==> src/rtl/img_stream_packer_pkg.sv <==
// img_stream_pkg: shared state encoding, Fletcher modulus and byte-swap helper for the image packer
package img_stream_pkg;
  typedef enum logic [2:0] {IDLE, HEADER, PIXELS, CKSUM0, CKSUM1, PAD, FINISH} state_t;
  localparam logic [15:0] FLETCHER_MOD = 16'hFFFF;
  function automatic logic [15:0] bswap16(input logic [15:0] w);
    return {w[7:0], w[15:8]};
  endfunction
endpackage

==> src/rtl/img_stream_packer_if.sv <==
// img_stream_packer_if: valid/ready word stream used for both the pixel input and the packed output
interface img_stream_packer_if #(parameter int W = 16);
  logic         valid;
  logic         ready;
  logic [W-1:0] data;
  modport master(output valid, data, input ready);
  modport slave(input valid, data, output ready);
endinterface

==> src/rtl/img_stream_packer_fletcher32_accum.sv <==
// fletcher32_accum: running Fletcher-32 sums, each reduced mod 65535 with one conditional subtract
module fletcher32_accum
  import img_stream_pkg::*;
(
  input  logic        clk,
  input  logic        rst,
  input  logic        clr,
  input  logic        en,
  input  logic [15:0] din,
  output logic [31:0] sum
);
  logic [15:0] s1, s2, n1, n2;
  logic [16:0] a1, a2;
  always_comb begin
    a1 = {1'b0, s1} + {1'b0, din};
    n1 = a1 >= {1'b0, FLETCHER_MOD} ? 16'(a1 - {1'b0, FLETCHER_MOD}) : a1[15:0];
    a2 = {1'b0, s2} + {1'b0, n1};
    n2 = a2 >= {1'b0, FLETCHER_MOD} ? 16'(a2 - {1'b0, FLETCHER_MOD}) : a2[15:0];
  end
  always_ff @(posedge clk) begin
    if (rst || clr) begin
      s1 <= '0;
      s2 <= '0;
    end else if (en) begin
      s1 <= n1;
      s2 <= n2;
    end
  end
  assign sum = {s2, s1};
endmodule

==> src/rtl/img_stream_packer.sv <==
// img_stream_packer: emits header, byte-swapped pixels, optional Fletcher-32 and zero padding as a 16-bit stream
module img_stream_packer
  import img_stream_pkg::*;
#(
  parameter int HeaderWordCount  = 4,
  parameter int ChecksumEn       = 1,
  parameter int PaddingWordCount = 0,
  parameter int PixelCountWidth  = 24
) (
  input  logic                          clk,
  input  logic                          rst,
  input  logic                          start,
  input  logic [PixelCountWidth-1:0]    pixel_count,
  input  logic [16*HeaderWordCount-1:0] hdr,
  img_stream_packer_if.slave            pix,
  img_stream_packer_if.master           out,
  output logic                          busy,
  output logic                          done
);
  localparam int MaxIdx = HeaderWordCount > PaddingWordCount ? HeaderWordCount : PaddingWordCount;
  localparam int IW = MaxIdx > 1 ? $clog2(MaxIdx) : 1;
  localparam logic [IW-1:0] HLAST = IW'(HeaderWordCount - 1);
  localparam logic [IW-1:0] PLAST = IW'(PaddingWordCount > 0 ? PaddingWordCount - 1 : 0);
  localparam state_t AFTER_CK = PaddingWordCount > 0 ? PAD : FINISH;
  localparam state_t AFTER_PIX = ChecksumEn != 0 ? CKSUM0 : AFTER_CK;

  state_t                     state, state_n;
  logic [IW-1:0]              idx;
  logic [PixelCountWidth-1:0] cnt, pcnt;
  logic                       free, load, acc, idx_inc, idx_clr, pix_take, fin, accept;
  logic [15:0]                word;
  logic [31:0]                sum;

  assign free      = !out.valid || out.ready;
  assign accept    = state == IDLE && start;
  assign pix.ready = state == PIXELS && free;
  assign pix_take  = pix.ready && pix.valid;

  always_ff @(posedge clk) begin
    if (rst) state <= IDLE;
    else state <= state_n;
  end

  always_comb begin
    state_n = state;
    load    = 1'b0;
    acc     = 1'b0;
    word    = '0;
    idx_inc = 1'b0;
    idx_clr = 1'b0;
    fin     = 1'b0;
    case (state)
      IDLE: state_n = start ? HEADER : IDLE;
      HEADER: if (free) begin
        load    = 1'b1;
        acc     = 1'b1;
        word    = hdr[16*idx +: 16];
        idx_inc = idx != HLAST;
        idx_clr = idx == HLAST;
        state_n = idx != HLAST ? HEADER : cnt == '0 ? AFTER_PIX : PIXELS;
      end
      PIXELS: if (pix_take) begin
        load    = 1'b1;
        acc     = 1'b1;
        word    = bswap16(pix.data);
        state_n = pcnt == cnt - 1'b1 ? AFTER_PIX : PIXELS;
      end
      CKSUM0: if (free) begin
        load    = 1'b1;
        word    = bswap16(sum[15:0]);
        state_n = CKSUM1;
      end
      CKSUM1: if (free) begin
        load    = 1'b1;
        word    = bswap16(sum[31:16]);
        state_n = AFTER_CK;
      end
      PAD: if (free) begin
        load    = 1'b1;
        idx_inc = idx != PLAST;
        idx_clr = idx == PLAST;
        state_n = idx == PLAST ? FINISH : PAD;
      end
      FINISH: if (free) begin
        fin     = 1'b1;
        state_n = IDLE;
      end
      default: state_n = IDLE;
    endcase
  end

  always_ff @(posedge clk) begin
    if (rst) begin
      out.valid <= 1'b0;
      out.data  <= '0;
      busy      <= 1'b0;
      done      <= 1'b0;
      idx       <= '0;
      pcnt      <= '0;
      cnt       <= '0;
    end else begin
      done <= fin;
      if (accept) begin
        cnt  <= pixel_count;
        busy <= 1'b1;
        idx  <= '0;
        pcnt <= '0;
      end
      if (fin) busy <= 1'b0;
      if (idx_clr) idx <= '0;
      else if (idx_inc) idx <= idx + 1'b1;
      if (pix_take) pcnt <= pcnt + 1'b1;
      // a free slot either takes the next word or goes empty; a stalled word is held untouched
      if (free) begin
        out.valid <= load;
        if (load) out.data <= word;
      end
    end
  end

  fletcher32_accum u_acc (
    .clk (clk),
    .rst (rst),
    .clr (accept),
    .en  (load && acc),
    .din (bswap16(word)),
    .sum (sum)
  );
endmodule

==> src/flat_wrapper.sv <==
// flat-port wrapper written by rule: the top's interface ports become plain ports
module img_stream_packer_flat import img_stream_pkg::*;
#(
  parameter int HeaderWordCount  = 4,
  parameter int ChecksumEn       = 1,
  parameter int PaddingWordCount = 0,
  parameter int PixelCountWidth  = 24
)
  (clk, rst, start, pixel_count, hdr, busy, done, pix_valid, pix_data, pix_ready, out_valid, out_data, out_ready);
  img_stream_packer_if pix_i ();
  img_stream_packer_if out_i ();
  input  logic clk;
  input  logic rst;
  input  logic start;
  input  logic [PixelCountWidth-1:0] pixel_count;
  input  logic [16*HeaderWordCount-1:0] hdr;
  output logic busy;
  output logic done;
  input wire logic [$bits(pix_i.valid)-1:0] pix_valid;
  input wire logic [$bits(pix_i.data)-1:0] pix_data;
  output wire logic [$bits(pix_i.ready)-1:0] pix_ready;
  output wire logic [$bits(out_i.valid)-1:0] out_valid;
  output wire logic [$bits(out_i.data)-1:0] out_data;
  input wire logic [$bits(out_i.ready)-1:0] out_ready;
  assign pix_i.valid = pix_valid;
  assign pix_i.data = pix_data;
  assign pix_ready = pix_i.ready;
  assign out_valid = out_i.valid;
  assign out_data = out_i.data;
  assign out_i.ready = out_ready;
  img_stream_packer #(.HeaderWordCount(HeaderWordCount), .ChecksumEn(ChecksumEn), .PaddingWordCount(PaddingWordCount), .PixelCountWidth(PixelCountWidth)) u_core (.clk(clk), .rst(rst), .start(start), .pixel_count(pixel_count), .hdr(hdr), .pix(pix_i), .out(out_i), .busy(busy), .done(done));
endmodule
==> config.mk <==
export PLATFORM = ihp-sg13g2
export DESIGN_NAME = img_stream_packer_flat
export DESIGN_NICKNAME = d
export VERILOG_FILES = /design/src/rtl/img_stream_packer_pkg.sv /design/src/rtl/img_stream_packer_if.sv /design/src/rtl/img_stream_packer_fletcher32_accum.sv /design/src/rtl/img_stream_packer.sv /design/src/flat_wrapper.sv
export SDC_FILE = /design/constraint.sdc
export NUM_CORES = 1
export LEC_CHECK = 0
export BUFFER_PORTS_ARGS = -buffer_cell sg13g2_buf_2
export CAP_MARGIN = 20
export CELL_PAD_IN_SITES_DETAIL_PLACEMENT = 2
export CELL_PAD_IN_SITES_GLOBAL_PLACEMENT = 2
export CORE_ASPECT_RATIO = 1.4
export CORE_UTILIZATION = 38
export DETAILED_ROUTE_END_ITERATION = 7
export GPL_ROUTABILITY_DRIVEN = 0
export GPL_TIMING_DRIVEN = 0
export PLACE_DENSITY = 0.9
export SLEW_MARGIN = 20
export SYNTH_ARGS = -nofsm -noshare
export SYNTH_HDL_FRONTEND = slang
export SYNTH_HIERARCHICAL = 1
export SYNTH_SLANG_ARGS = --single-unit
==> constraint.sdc <==
create_clock -name clk -period 5.4 [get_ports clk]
set_input_delay 0.27 -clock clk [delete_from_list [all_inputs] [get_ports clk]]
set_output_delay 0.27 -clock clk [all_outputs]
set_load 0.01 [all_outputs]
==> impl_metrics.json, run 1 <==
{
  "outcome": "finished with violations",
  "violations": "max-fanout violations, negative setup slack",
  "synth_cell_types": 42,
  "clk_path_buf_depth": 2,
  "via_per_inst": 7.29,
  "clock_sinks": 104,
  "vias": 12864,
  "ys.flop_type": "dfrbpq_1",
  "postCtsHoldBufs": 0,
  "arrival_ns": 5.84,
  "antenna_found_initial": 0,
  "cts.reportedPaths.clkPinSlew_ns": 0.03,
  "core_area_sq_um": 45000,
  "worst-path-max-fanout": 8,
  "finalHoldViolCount": 0,
  "placed_cell_area_sq_um": 19800,
  "yosys_warnings": 5,
  "synth_top_cells_by_count": "nand2_1 (146), nor2_1 (132), a21oi_1 (125), dfrbpq_1 (104), o21ai_1 (96)",
  "drv_fanout": 1,
  "port_buffers": 128,
  "p_per_area_nw_per_um2": 103,
  "synthSimpleGateAreaFrac_pct": 30.0,
  "worstPathRequired_ns": 5.58,
  "path_common_cell": "o21ai_1",
  "cp-start-kind": "register",
  "synthTopCellsByArea": "dfrbpq_1 (29%), a21oi_1 (6.5%), nand2_1 (6.1%), nor2_1 (5.5%), o21ai_1 (5.0%)",
  "ant_nets": 0,
  "clkLatencyLatePin_ns": 0.33,
  "syn_avg_cell_area_sq_um": 13.3,
  "die_w_microns": 216,
  "rsz0062_at_grt": "true",
  "slew_headroom_pct": 83.3,
  "synthCells": 1308,
  "critical-path-max-stage-delay_ns": 0.30,
  "dp_hpwl_microns": 46900,
  "finalWirelength_microns": 72800,
  "cts_tree": "done",
  "finalMaxSlewViolations": 0,
  "synth_xor_area_share_pct": 7.33,
  "fmax_ghz": 0.177,
  "synth_sequential_area_ratio_pct": 29.3,
  "die_height_microns": 288,
  "dr.pass1.iters": 5,
  "synth-compound-area-share_pct": 19.4,
  "std_cell_rows": 66,
  "ir_drop_uv": 4640,
  "yosysMostFrequentCell": "nand2_1",
  "synthMuxAreaShare_pct": 5.91,
  "yosys.area.top_type": "dfrbpq_1",
  "die_area_sq_um": 62300,
  "worst_pin_slew_ns": 0.419,
  "drt_iter0_drc": 1430,
  "start_util_pct": 38.7,
  "grt.overflow.total": 0,
  "wl_per_cell_microns": 41.2,
  "cp-end-kind": "register",
  "skew_ns": 0.0351,
  "cts_made_buffers": 17,
  "design_area_sq_um": 22300,
  "grt_pass1_wl_microns": 89000,
  "area_delta_synth_final_pct": 28.3,
  "synth_comb_area_leader": "simple AND/OR/NAND/NOR gates",
  "path_class": "reg2reg",
  "htreeDepth": 4,
  "grt_util_all_layers_pct": 12.7,
  "period_needed_ns": 5.66,
  "synth_top_area_share_pct": 29.3,
  "r2r_cells": 41,
  "tapCellCount": 0,
  "layout-drive-gt1-share_pct": 17.5,
  "grt_max_degree": 17,
  "num_antenna_cells": 0,
  "layout.nets": 1868,
  "drc": 0,
  "io_pins": 129,
  "cp_slowest_cell": "a221oi_1",
  "cap_violations": 0,
  "dp_slack_ns": -1.72,
  "hold_path.class": "in2reg",
  "syn_area_sq_um": 17400,
  "root_buffer": "buf_8",
  "total_leakage_power_nw": 1500,
  "setup_ws_ns": -0.257,
  "hold_depth": 3,
  "layout_worst_path_cycle_share_pct": 105,
  "ys_ff_latch": 104,
  "setup_viol": 15,
  "first_global_vias": 11276
}
[power by group]
part           internal [W]  switching, W
Sequential          0.00108     0.0000206
Combinational      0.000186      0.000293
Clock              0.000450      0.000276
[metrics by stage]
stage / std cells / total power (W) / hold slack [ns] / setup TNS [ns] / util (%)
3_3_place_gp: 1538 / 0.00148 / 0.281 / -7.34 / 42.9
2_1_floorplan: 1410 / 0.00136 / 0.290 / 0 / -
3_5_place_dp: 1602 / 0.00152 / 0.288 / -22.89 / 43.9
5_1_grt: 1765 / 0.00238 / 0.00727 / -7.58 / 49.6
4_1_cts: 1676 / 0.00224 / 0.0918 / -2.01 / 47.0
6_report: 1765 / 0.00231 / 0.117 / -2.47 / 49.6
[path summary, 6_finish.rpt]
path	from	endpoint	slack, ns
setup / recovery	u_core/state[0]	u_core/u_acc/s2[13]	-0.26
hold / removal	pixel_count[4]	u_core/cnt[4]	0.12
setup reg to reg	u_core/state[0]	u_core/u_acc/s2[13]	-0.26
hold reg to reg	u_core/busy	u_core/busy	0.29
[layer usage]
metal   global-route usage [%]  vias to the layer above  routed length, microns
Metal1                       -                     5518                       -
Metal2                    37.7                     6414                   40400
Metal3                    13.9                      920                   22100
Metal4                    1.56                       12                   10300
Metal5                       0                        -                      33
[critical path, delay by kind of cell (launching register included)]
| family | cells | cell delay (ns) |
|---|---|---|
| AO/OA/AOI/OAI | 15 | 2.17 |
| buffers and inverters | 16 | 1.73 |
| flip-flops | 1 | 0.18 |
| AND/OR/NAND/NOR | 10 | 1.44 |
[repair_timing]
| item | CTS | global route |
|---|---|---|
| endpoints found under the setup margin | 16 | 16 |
| pin swaps | 45 | 69 |
| setup buffers | 50 | 91 |
| gates resized for setup | 52 | 83 |
[state kept, by name, summed over array words and instances (netlist names)]
register and cells:
u_core/cnt 24, u_core/pcnt 24, u_core/u_acc/s2 16, u_core/state 3, u_core/done 1, u_core/idx 2, u_core/busy 1, u_core/u_acc/s1 16
u_core/out.data 16, u_core/out.valid 1
[logic make-up (layout without fill, tap and decap cells)]
| family | Yosys count | count (layout) |
|---|---|---|
| compound gates | 333 | 333 |
| flops | 104 | 104 |
| buf+inv | 164 | 519 |
| mux | 39 | 39 |
| xor+xnor | 88 | 88 |
| simple gates | 578 | 578 |
| other cells | 2 | 104 |
[final cells by class]
| type | count | area (sq um) |
|---|---|---|
| Tie cell | 104 | 755 |
| Clock inverter | 8 | 43.5 |
| Sequential cell | 104 | 5100 |
| Clock buffer | 17 | 749 |
| Inverter | 45 | 265 |
| Fill cell | 3073 | 22700 |
| Buffer | 116 | 1250 |
| Multi-Input combinational cell | 1038 | 11100 |
| Timing Repair Buffer | 333 | 3090 |
[layout by cell type (no fill, tap or decap), types with 9 or more instances in the layout]
master	count
or2_1	25
a21oi_1	120
inv_1	48
o21ai_1	96
nand3b_1	22
a21oi_2	9
or3_1	15
a21o_1	26
xor2_1	35
buf_1	231
tiehi	104
buf_4	18
a22oi_1	53
buf_8	29
nand4_1	29
nor4_2	10
xnor2_1	53
and3_1	9
nand2_1	138
mux4_1	16
nand2b_1	21
nor2_1	128
nor4_1	9
mux2_1	22
nand3_1	44
a221oi_1	27
nor3_2	19
nor2b_1	14
and2_1	29
buf_2	167
nor3_1	33
buf_16	21
dfrbpq_1	101
Power figures use the tool's default switching activity.
==> inputs of run 2 (changes only) <==
SYNTH_HIERARCHICAL = not set   (was 1)
==> run 2 against run 1 <==
Effect of this change: the flow still finishes with violations (max-fanout violations, negative setup slack); clock power rose by 1%; via count is 13% higher; first-iteration DRC count grew 9.9%; sequential share of layout area down 1.3 points; routed wire length increased by 17%; register-to-register slack lost 0.30 ns; power up 21%; sequential cell count stayed put; global-route usage is 2.2 points higher.
==> impl_metrics.json, run 2 <==
{
  "worst_pin_slew_ns": 0.560,
  "critical-path-max-stage-delay_ns": 0.27,
  "placed_cell_area_sq_um": 21200,
  "port_buffers": 128,
  "tapCellCount": 0,
  "skew_ns": 0.0235,
  "grt_util_all_layers_pct": 14.9,
  "path_class": "reg2reg",
  "syn_area_sq_um": 18700,
  "cts.reportedPaths.clkPinSlew_ns": 0.03,
  "synth_top_cells_by_count": "a21oi_1 (145), nand2_1 (141), nor2_1 (130), dfrbpq_1 (104), o21ai_1 (103)",
  "grt_pass1_wl_microns": 109000,
  "area_delta_synth_final_pct": 26.8,
  "layout_common_cells": "buf_1 (258), buf_2 (172), a21oi_1 (141), nand2_1 (138), nor2_1 (125)",
  "core_area_sq_um": 48800,
  "final_cell_count_no_fill": 1916,
  "synthCells": 1445,
  "setup_ws_ns": -0.555,
  "synthTopCellsByArea": "dfrbpq_1 (27%), a21oi_1 (7.0%), nand2_1 (5.5%), nor2_1 (5.0%), o21ai_1 (5.0%)",
  "arrival_ns": 6.14,
  "syn_avg_cell_area_sq_um": 12.9,
  "dr_wl_metal3_microns": 27200,
  "clock_sinks": 104,
  "layout-drive-gt1-share_pct": 16.2,
  "ys.flop_type": "dfrbpq_1",
  "dp_hpwl_microns": 53100,
  "die_height_microns": 298,
  "cts_tree": "done",
  "synth_top_area_share_pct": 27.2,
  "grt.overflow.total": 0,
  "vias": 14483,
  "cp-start-kind": "register",
  "cp_slowest_cell": "nand4_1",
  "yosys_warnings": 1,
  "hold_path.class": "in2reg",
  "dr.pass1.iters": 5,
  "r2r_slack_ns": -0.56,
  "finalHoldViolCount": 0,
  "cp-end-kind": "register",
  "drt_iter0_drc": 1571,
  "slew_headroom_pct": 77.7,
  "num_antenna_cells": 0,
  "outcome": "finished with violations",
  "std_cell_rows": 69,
  "clk_path_buf_depth": 2,
  "drc": 0,
  "finalWirelength_microns": 85200,
  "grt_max_degree": 17,
  "synth_cell_types": 39,
  "layout.nets": 2019,
  "antenna_found_initial": 0,
  "worst-path-max-fanout": 8,
  "io_pins": 129,
  "layout_commonest_cell": "buf_1",
  "dp.cells": 1750,
  "cap_violations": 0,
  "layout_worst_path_cycle_share_pct": 110,
  "via_per_inst": 7.56,
  "start_util_pct": 38.3,
  "total_leakage_power_nw": 1650,
  "drt-metal2-wl_microns": 44700,
  "reg_top3": "u_core.cnt x24, u_core.pcnt x24",
  "path_common_cell": "buf_1",
  "period_needed_ns": 5.96,
  "first_global_vias": 13102,
  "rsz0062_at_grt": "true",
  "ys_ff_latch": 104,
  "fmax_ghz": 0.168,
  "synth_sequential_area_ratio_pct": 27.2,
  "crit_family": "buffers and inverters",
  "power.total_w": 0.00279,
  "path_buf_inv": 31,
  "yosys.area.top_type": "dfrbpq_1",
  "die_w_microns": 223,
  "design_area_sq_um": 23700,
  "clkLatencyLatePin_ns": 0.33,
  "htreeDepth": 4,
  "finalMaxSlewViolations": 0,
  "drv_fanout": 1,
  "dr_wl_metal4_microns": 13200,
  "cts_made_buffers": 17,
  "worstPathRequired_ns": 5.59,
  "violations": "max-fanout violations, negative setup slack",
  "wl_per_cell_microns": 44.5,
  "die_area_sq_um": 66200,
  "ant_nets": 0,
  "root_buffer": "buf_8",
  "setup_viol": 16,
  "ir_drop_uv": 5050,
  "yosysMostFrequentCell": "a21oi_1",
  "p_per_area_nw_per_um2": 118
}
-- run 2: cell count changes in the layout (fill, tap and decap cells not counted), sizes merged, moves of 12 or more --
cell,previous run,this run
buf,466,506
and2,30,52
nor2b,15,37
a22oi,53,34
a21oi,129,146
nand3,44,56
-- run 2: worst register-to-register path: cells and delay by family (launching register included) --
family / cells / stage delay [ns]
compound gates: 6 / 0.78
xor+xnor: 3 / 0.40
buf+inv: 31 / 3.05
flops: 1 / 0.20
simple gates: 11 / 1.40
-- run 2: report_power, final --
part | total (W) | switching (W) | internal [W]
Combinational | 0.000922 | 0.000582 | 0.000340
Clock | 0.000736 | 0.000284 | 0.000450
Sequential | 0.00113 | 0.0000252 | 0.00110
Total | 0.00279 | 0.000892 | 0.00189
-- run 2: final cells by class --
cell class              count  area (sq um)
flip-flops and latches    104          5100
multi-input cells        1150         12200
inverters                  44           254
fillers                  3337         25100
plain buffers             139          1390
repair buffers            350          3250
clock inverters             8          43.5
tie cells                 104           755
clock buffers              17           749
-- run 2: per-layer routing --
metal / up-vias / GRT usage (%) / share of wire, %
Metal5: - / 0 / 0.070
Metal4: 12 / 4.13 / 16
Metal3: 1221 / 17.1 / 32
Metal2: 7254 / 40.9 / 53
Metal1: 5996 / - / -
-- run 2: cells by family after synthesis --
kind of cell,count (synthesis),synth area share (%)
multiplexers,33,4.91
flip-flops,104,27.2
XOR/XNOR,88,6.83
buffers and inverters,190,8.76
AND/OR/NAND/NOR,688,33.9
AO/OA/AOI/OAI,341,18.3
other,1,0.0388
-- run 2: worst paths after layout --
check | from | end | cells after the start
max | u_core.out.valid | u_core.u_acc.s2[12] | 51
min | pixel_count[1] | u_core.cnt[1] | 3
max reg2reg | u_core.out.valid | u_core.u_acc.s2[12] | 51
min reg2reg | u_core.cnt[21] | u_core.cnt[21] | 2
-- run 2: stage by stage --
stage	hold WS [ns]	setup WS, ns	util (%)	setup TNS (ns)
after floorplan	0.286	0.783	-	0
after detailed placement	0.292	-1.61	43.3	-23.47
after global placement	0.288	-0.628	42.2	-7.50
after CTS	0.0933	0.000879	47.1	0
after global routing	0.0765	-0.782	48.6	-10.35
final	0.123	-0.555	48.6	-6.96
-- run 2: repair_timing --
item,in CTS,in global routing
endpoints found under the setup margin,16,16
gates resized for setup,74,60
hold buffers,0,0
pin swaps,61,67
setup buffers,93,59
==> inputs of run 3 (changes only) <==
SETUP_SLACK_MARGIN = 0.1   (was not set)
==> run 3 against run 2 <==
Effect of this change: critical path type unchanged; global-route usage rose by 0.58 points; die area unchanged; worst hold slack got worse by 0.0049 ns; the flow still finishes with violations (max-fanout violations, negative setup slack); critical endpoint is now u_core.u_acc.s2[13]; non-clock buffer count up 16; clock skew grew 0.012 ns; power grew 1.4%; routed wire length up 4.3%; first-iteration DRC count up 12%; utilization grew 0.68 points; sequential power barely moved; clock power increased by 1%; sequential share of layout area is 0.30 points lower.
==> impl_metrics.json, run 3 (synthesis results as in run 2) <==
{
  "layout_commonest_cell": "buf_1",
  "start_util_pct": 38.3,
  "total_leakage_power_nw": 1640,
  "hold_path.class": "in2reg",
  "drv_fanout": 1,
  "worst-path-max-fanout": 8,
  "dr.pass1.iters": 5,
  "rsz0062_at_grt": "true",
  "period_needed_ns": 6.16,
  "io_pins": 129,
  "grt_pass1_wl_microns": 113000,
  "worst_pin_slew_ns": 0.609,
  "wl_per_cell_microns": 46.0,
  "final_cell_count_no_fill": 1932,
  "p_switching_w": 0.000919,
  "grt_max_degree": 17,
  "drc": 0,
  "use_metal4_pct": 3.93,
  "finalHoldViolCount": 0,
  "r2r_end": "u_core.u_acc.s2[13]",
  "netSwitchingFraction_pct": 32.5,
  "p_clk_share_pct": 26.4,
  "violations": "max-fanout violations, negative setup slack",
  "clock_sinks": 104,
  "worstPathRequired_ns": 5.61,
  "tapCellCount": 0,
  "std_cell_rows": 69,
  "crit_family": "buffers and inverters",
  "root_buffer": "buf_8",
  "power.total_w": 0.00283,
  "finalWirelength_microns": 88800,
  "grt_util_all_layers_pct": 15.5,
  "path_common_cell": "buf_1",
  "p_comb_share_pct": 33.7,
  "clk_path_buf_depth": 2,
  "layout.nets": 2035,
  "layout_common_cells": "buf_1 (259), buf_2 (178), nand2_1 (138), a21oi_1 (138), nor2_1 (122)",
  "setup_viol": 16,
  "placed_cell_area_sq_um": 21200,
  "power_frac_seq_pct": 39.9,
  "num_antenna_cells": 0,
  "clkLatencyLatePin_ns": 0.33,
  "fmax_ghz": 0.162,
  "core_area_sq_um": 48800,
  "dp.cells": 1750,
  "first_global_vias": 13352,
  "critical-path-max-stage-delay_ns": 0.28,
  "setup_ws_ns": -0.760,
  "path_buf_inv": 19,
  "postCtsHoldBufs": 0,
  "cts_made_buffers": 17,
  "ant_nets": 0,
  "intPower_w": 0.00191,
  "cts.reportedPaths.clkPinSlew_ns": 0.03,
  "worstHoldStart": "pixel_count[2]",
  "grt.overflow.total": 0,
  "hold_depth": 3,
  "metal3_usage_pct": 17.7,
  "path_class": "reg2reg",
  "cp-end-kind": "register",
  "finalMaxSlewViolations": 0,
  "layout-drive-gt1-share_pct": 17.2,
  "p_per_area_nw_per_um2": 118,
  "reg_top3": "u_core.cnt x24, u_core.pcnt x24",
  "htreeDepth": 4,
  "vias": 14802,
  "path_depth": 44,
  "dp_hpwl_microns": 53100,
  "use_metal2_pct": 42.9,
  "cp_slowest_cell": "a221oi_1",
  "design_area_sq_um": 24000,
  "slew_headroom_pct": 75.7,
  "port_buffers": 128,
  "reg2reg_from": "u_core.state[1]",
  "outcome": "finished with violations",
  "die_w_microns": 223,
  "drt_iter0_drc": 1759,
  "cp-start-kind": "register",
  "ir_drop_uv": 2630,
  "grt_busiest_layer": "Metal2",
  "skew_ns": 0.0351,
  "hold-path-endpoint": "u_core.cnt[2]",
  "cts_tree": "done",
  "die_height_microns": 298,
  "r2r_cells": 44,
  "antenna_found_initial": 0,
  "arrival_ns": 6.37,
  "r2r_slack_ns": -0.76,
  "via_per_inst": 7.66,
  "cap_violations": 0,
  "die_area_sq_um": 66200,
  "layout_worst_path_cycle_share_pct": 114,
  "area_delta_synth_final_pct": 28.5
}
-- run 3: area by class of cell --
type / instances / area (sq um)
Tie cell: 104 / 755
Sequential cell: 104 / 5100
Inverter: 44 / 247
Fill cell: 3315 / 24800
Clock inverter: 8 / 43.5
Clock buffer: 17 / 749
Timing Repair Buffer: 359 / 3380
Multi-Input combinational cell: 1150 / 12200
Buffer: 146 / 1550
-- run 3: worst register-to-register path: cells and delay by family (launching register included) --
family / cells / stage delay [ns]
compound gates: 8 / 1.30
xor+xnor: 1 / 0.16
buf+inv: 19 / 2.14
flops: 1 / 0.21
mux: 1 / 0.16
simple gates: 15 / 2.07
-- run 3: worst max path at each step --
stage	slack [ns]	from	end
2_1_floorplan	0.78	out_ready	u_core.u_acc.s2[10]
3_3_place_gp	-0.63	out_ready	u_core.u_acc.s2[10]
3_5_place_dp	-1.61	out_ready	u_core.u_acc.s2[10]
4_1_cts	0.10	u_core.state[2]	u_core.u_acc.s2[13]
5_1_grt	-1.02	u_core.state[1]	u_core.u_acc.s2[0]
6_report	-0.76	u_core.state[1]	u_core.u_acc.s2[13]
-- run 3: repair_timing --
action / in CTS / in global routing
setup buffers: 106 / 51
pin swaps: 64 / 72
endpoints found under the setup margin: 17 / 16
gates cloned: 0 / 0
resized for setup: 96 / 58
endpoints found under the hold margin: 0 / 0
-- run 3: through the flow --
stage | utilization [%] | setup WS, ns | hold WS (ns) | setup TNS [ns]
2_1_floorplan | - | 0.783 | 0.286 | 0
3_3_place_gp | 42.2 | -0.628 | 0.288 | -7.50
3_5_place_dp | 43.3 | -1.61 | 0.292 | -23.47
4_1_cts | 47.6 | 0.102 | 0.0933 | 0
5_1_grt | 49.2 | -1.02 | 0.0379 | -13.74
6_report | 49.2 | -0.760 | 0.118 | -10.11
-- run 3: power groups by stage --
stage,logic [W],registers (W),clock network (W)
detailed placement,0.000736,0.00113,0
finish,0.000952,0.00113,0.000747
floorplan,0.000476,0.00113,0
global route,0.00100,0.00113,0.000783
CTS,0.000807,0.00112,0.000722
global placement,0.000671,0.00113,0
-- run 3: routing by layer --
metal | part of all wire, % | wire (microns)
Metal5 | 0.17 | 154
Metal4 | 17 | 15200
Metal3 | 31 | 28000
Metal2 | 51 | 45500
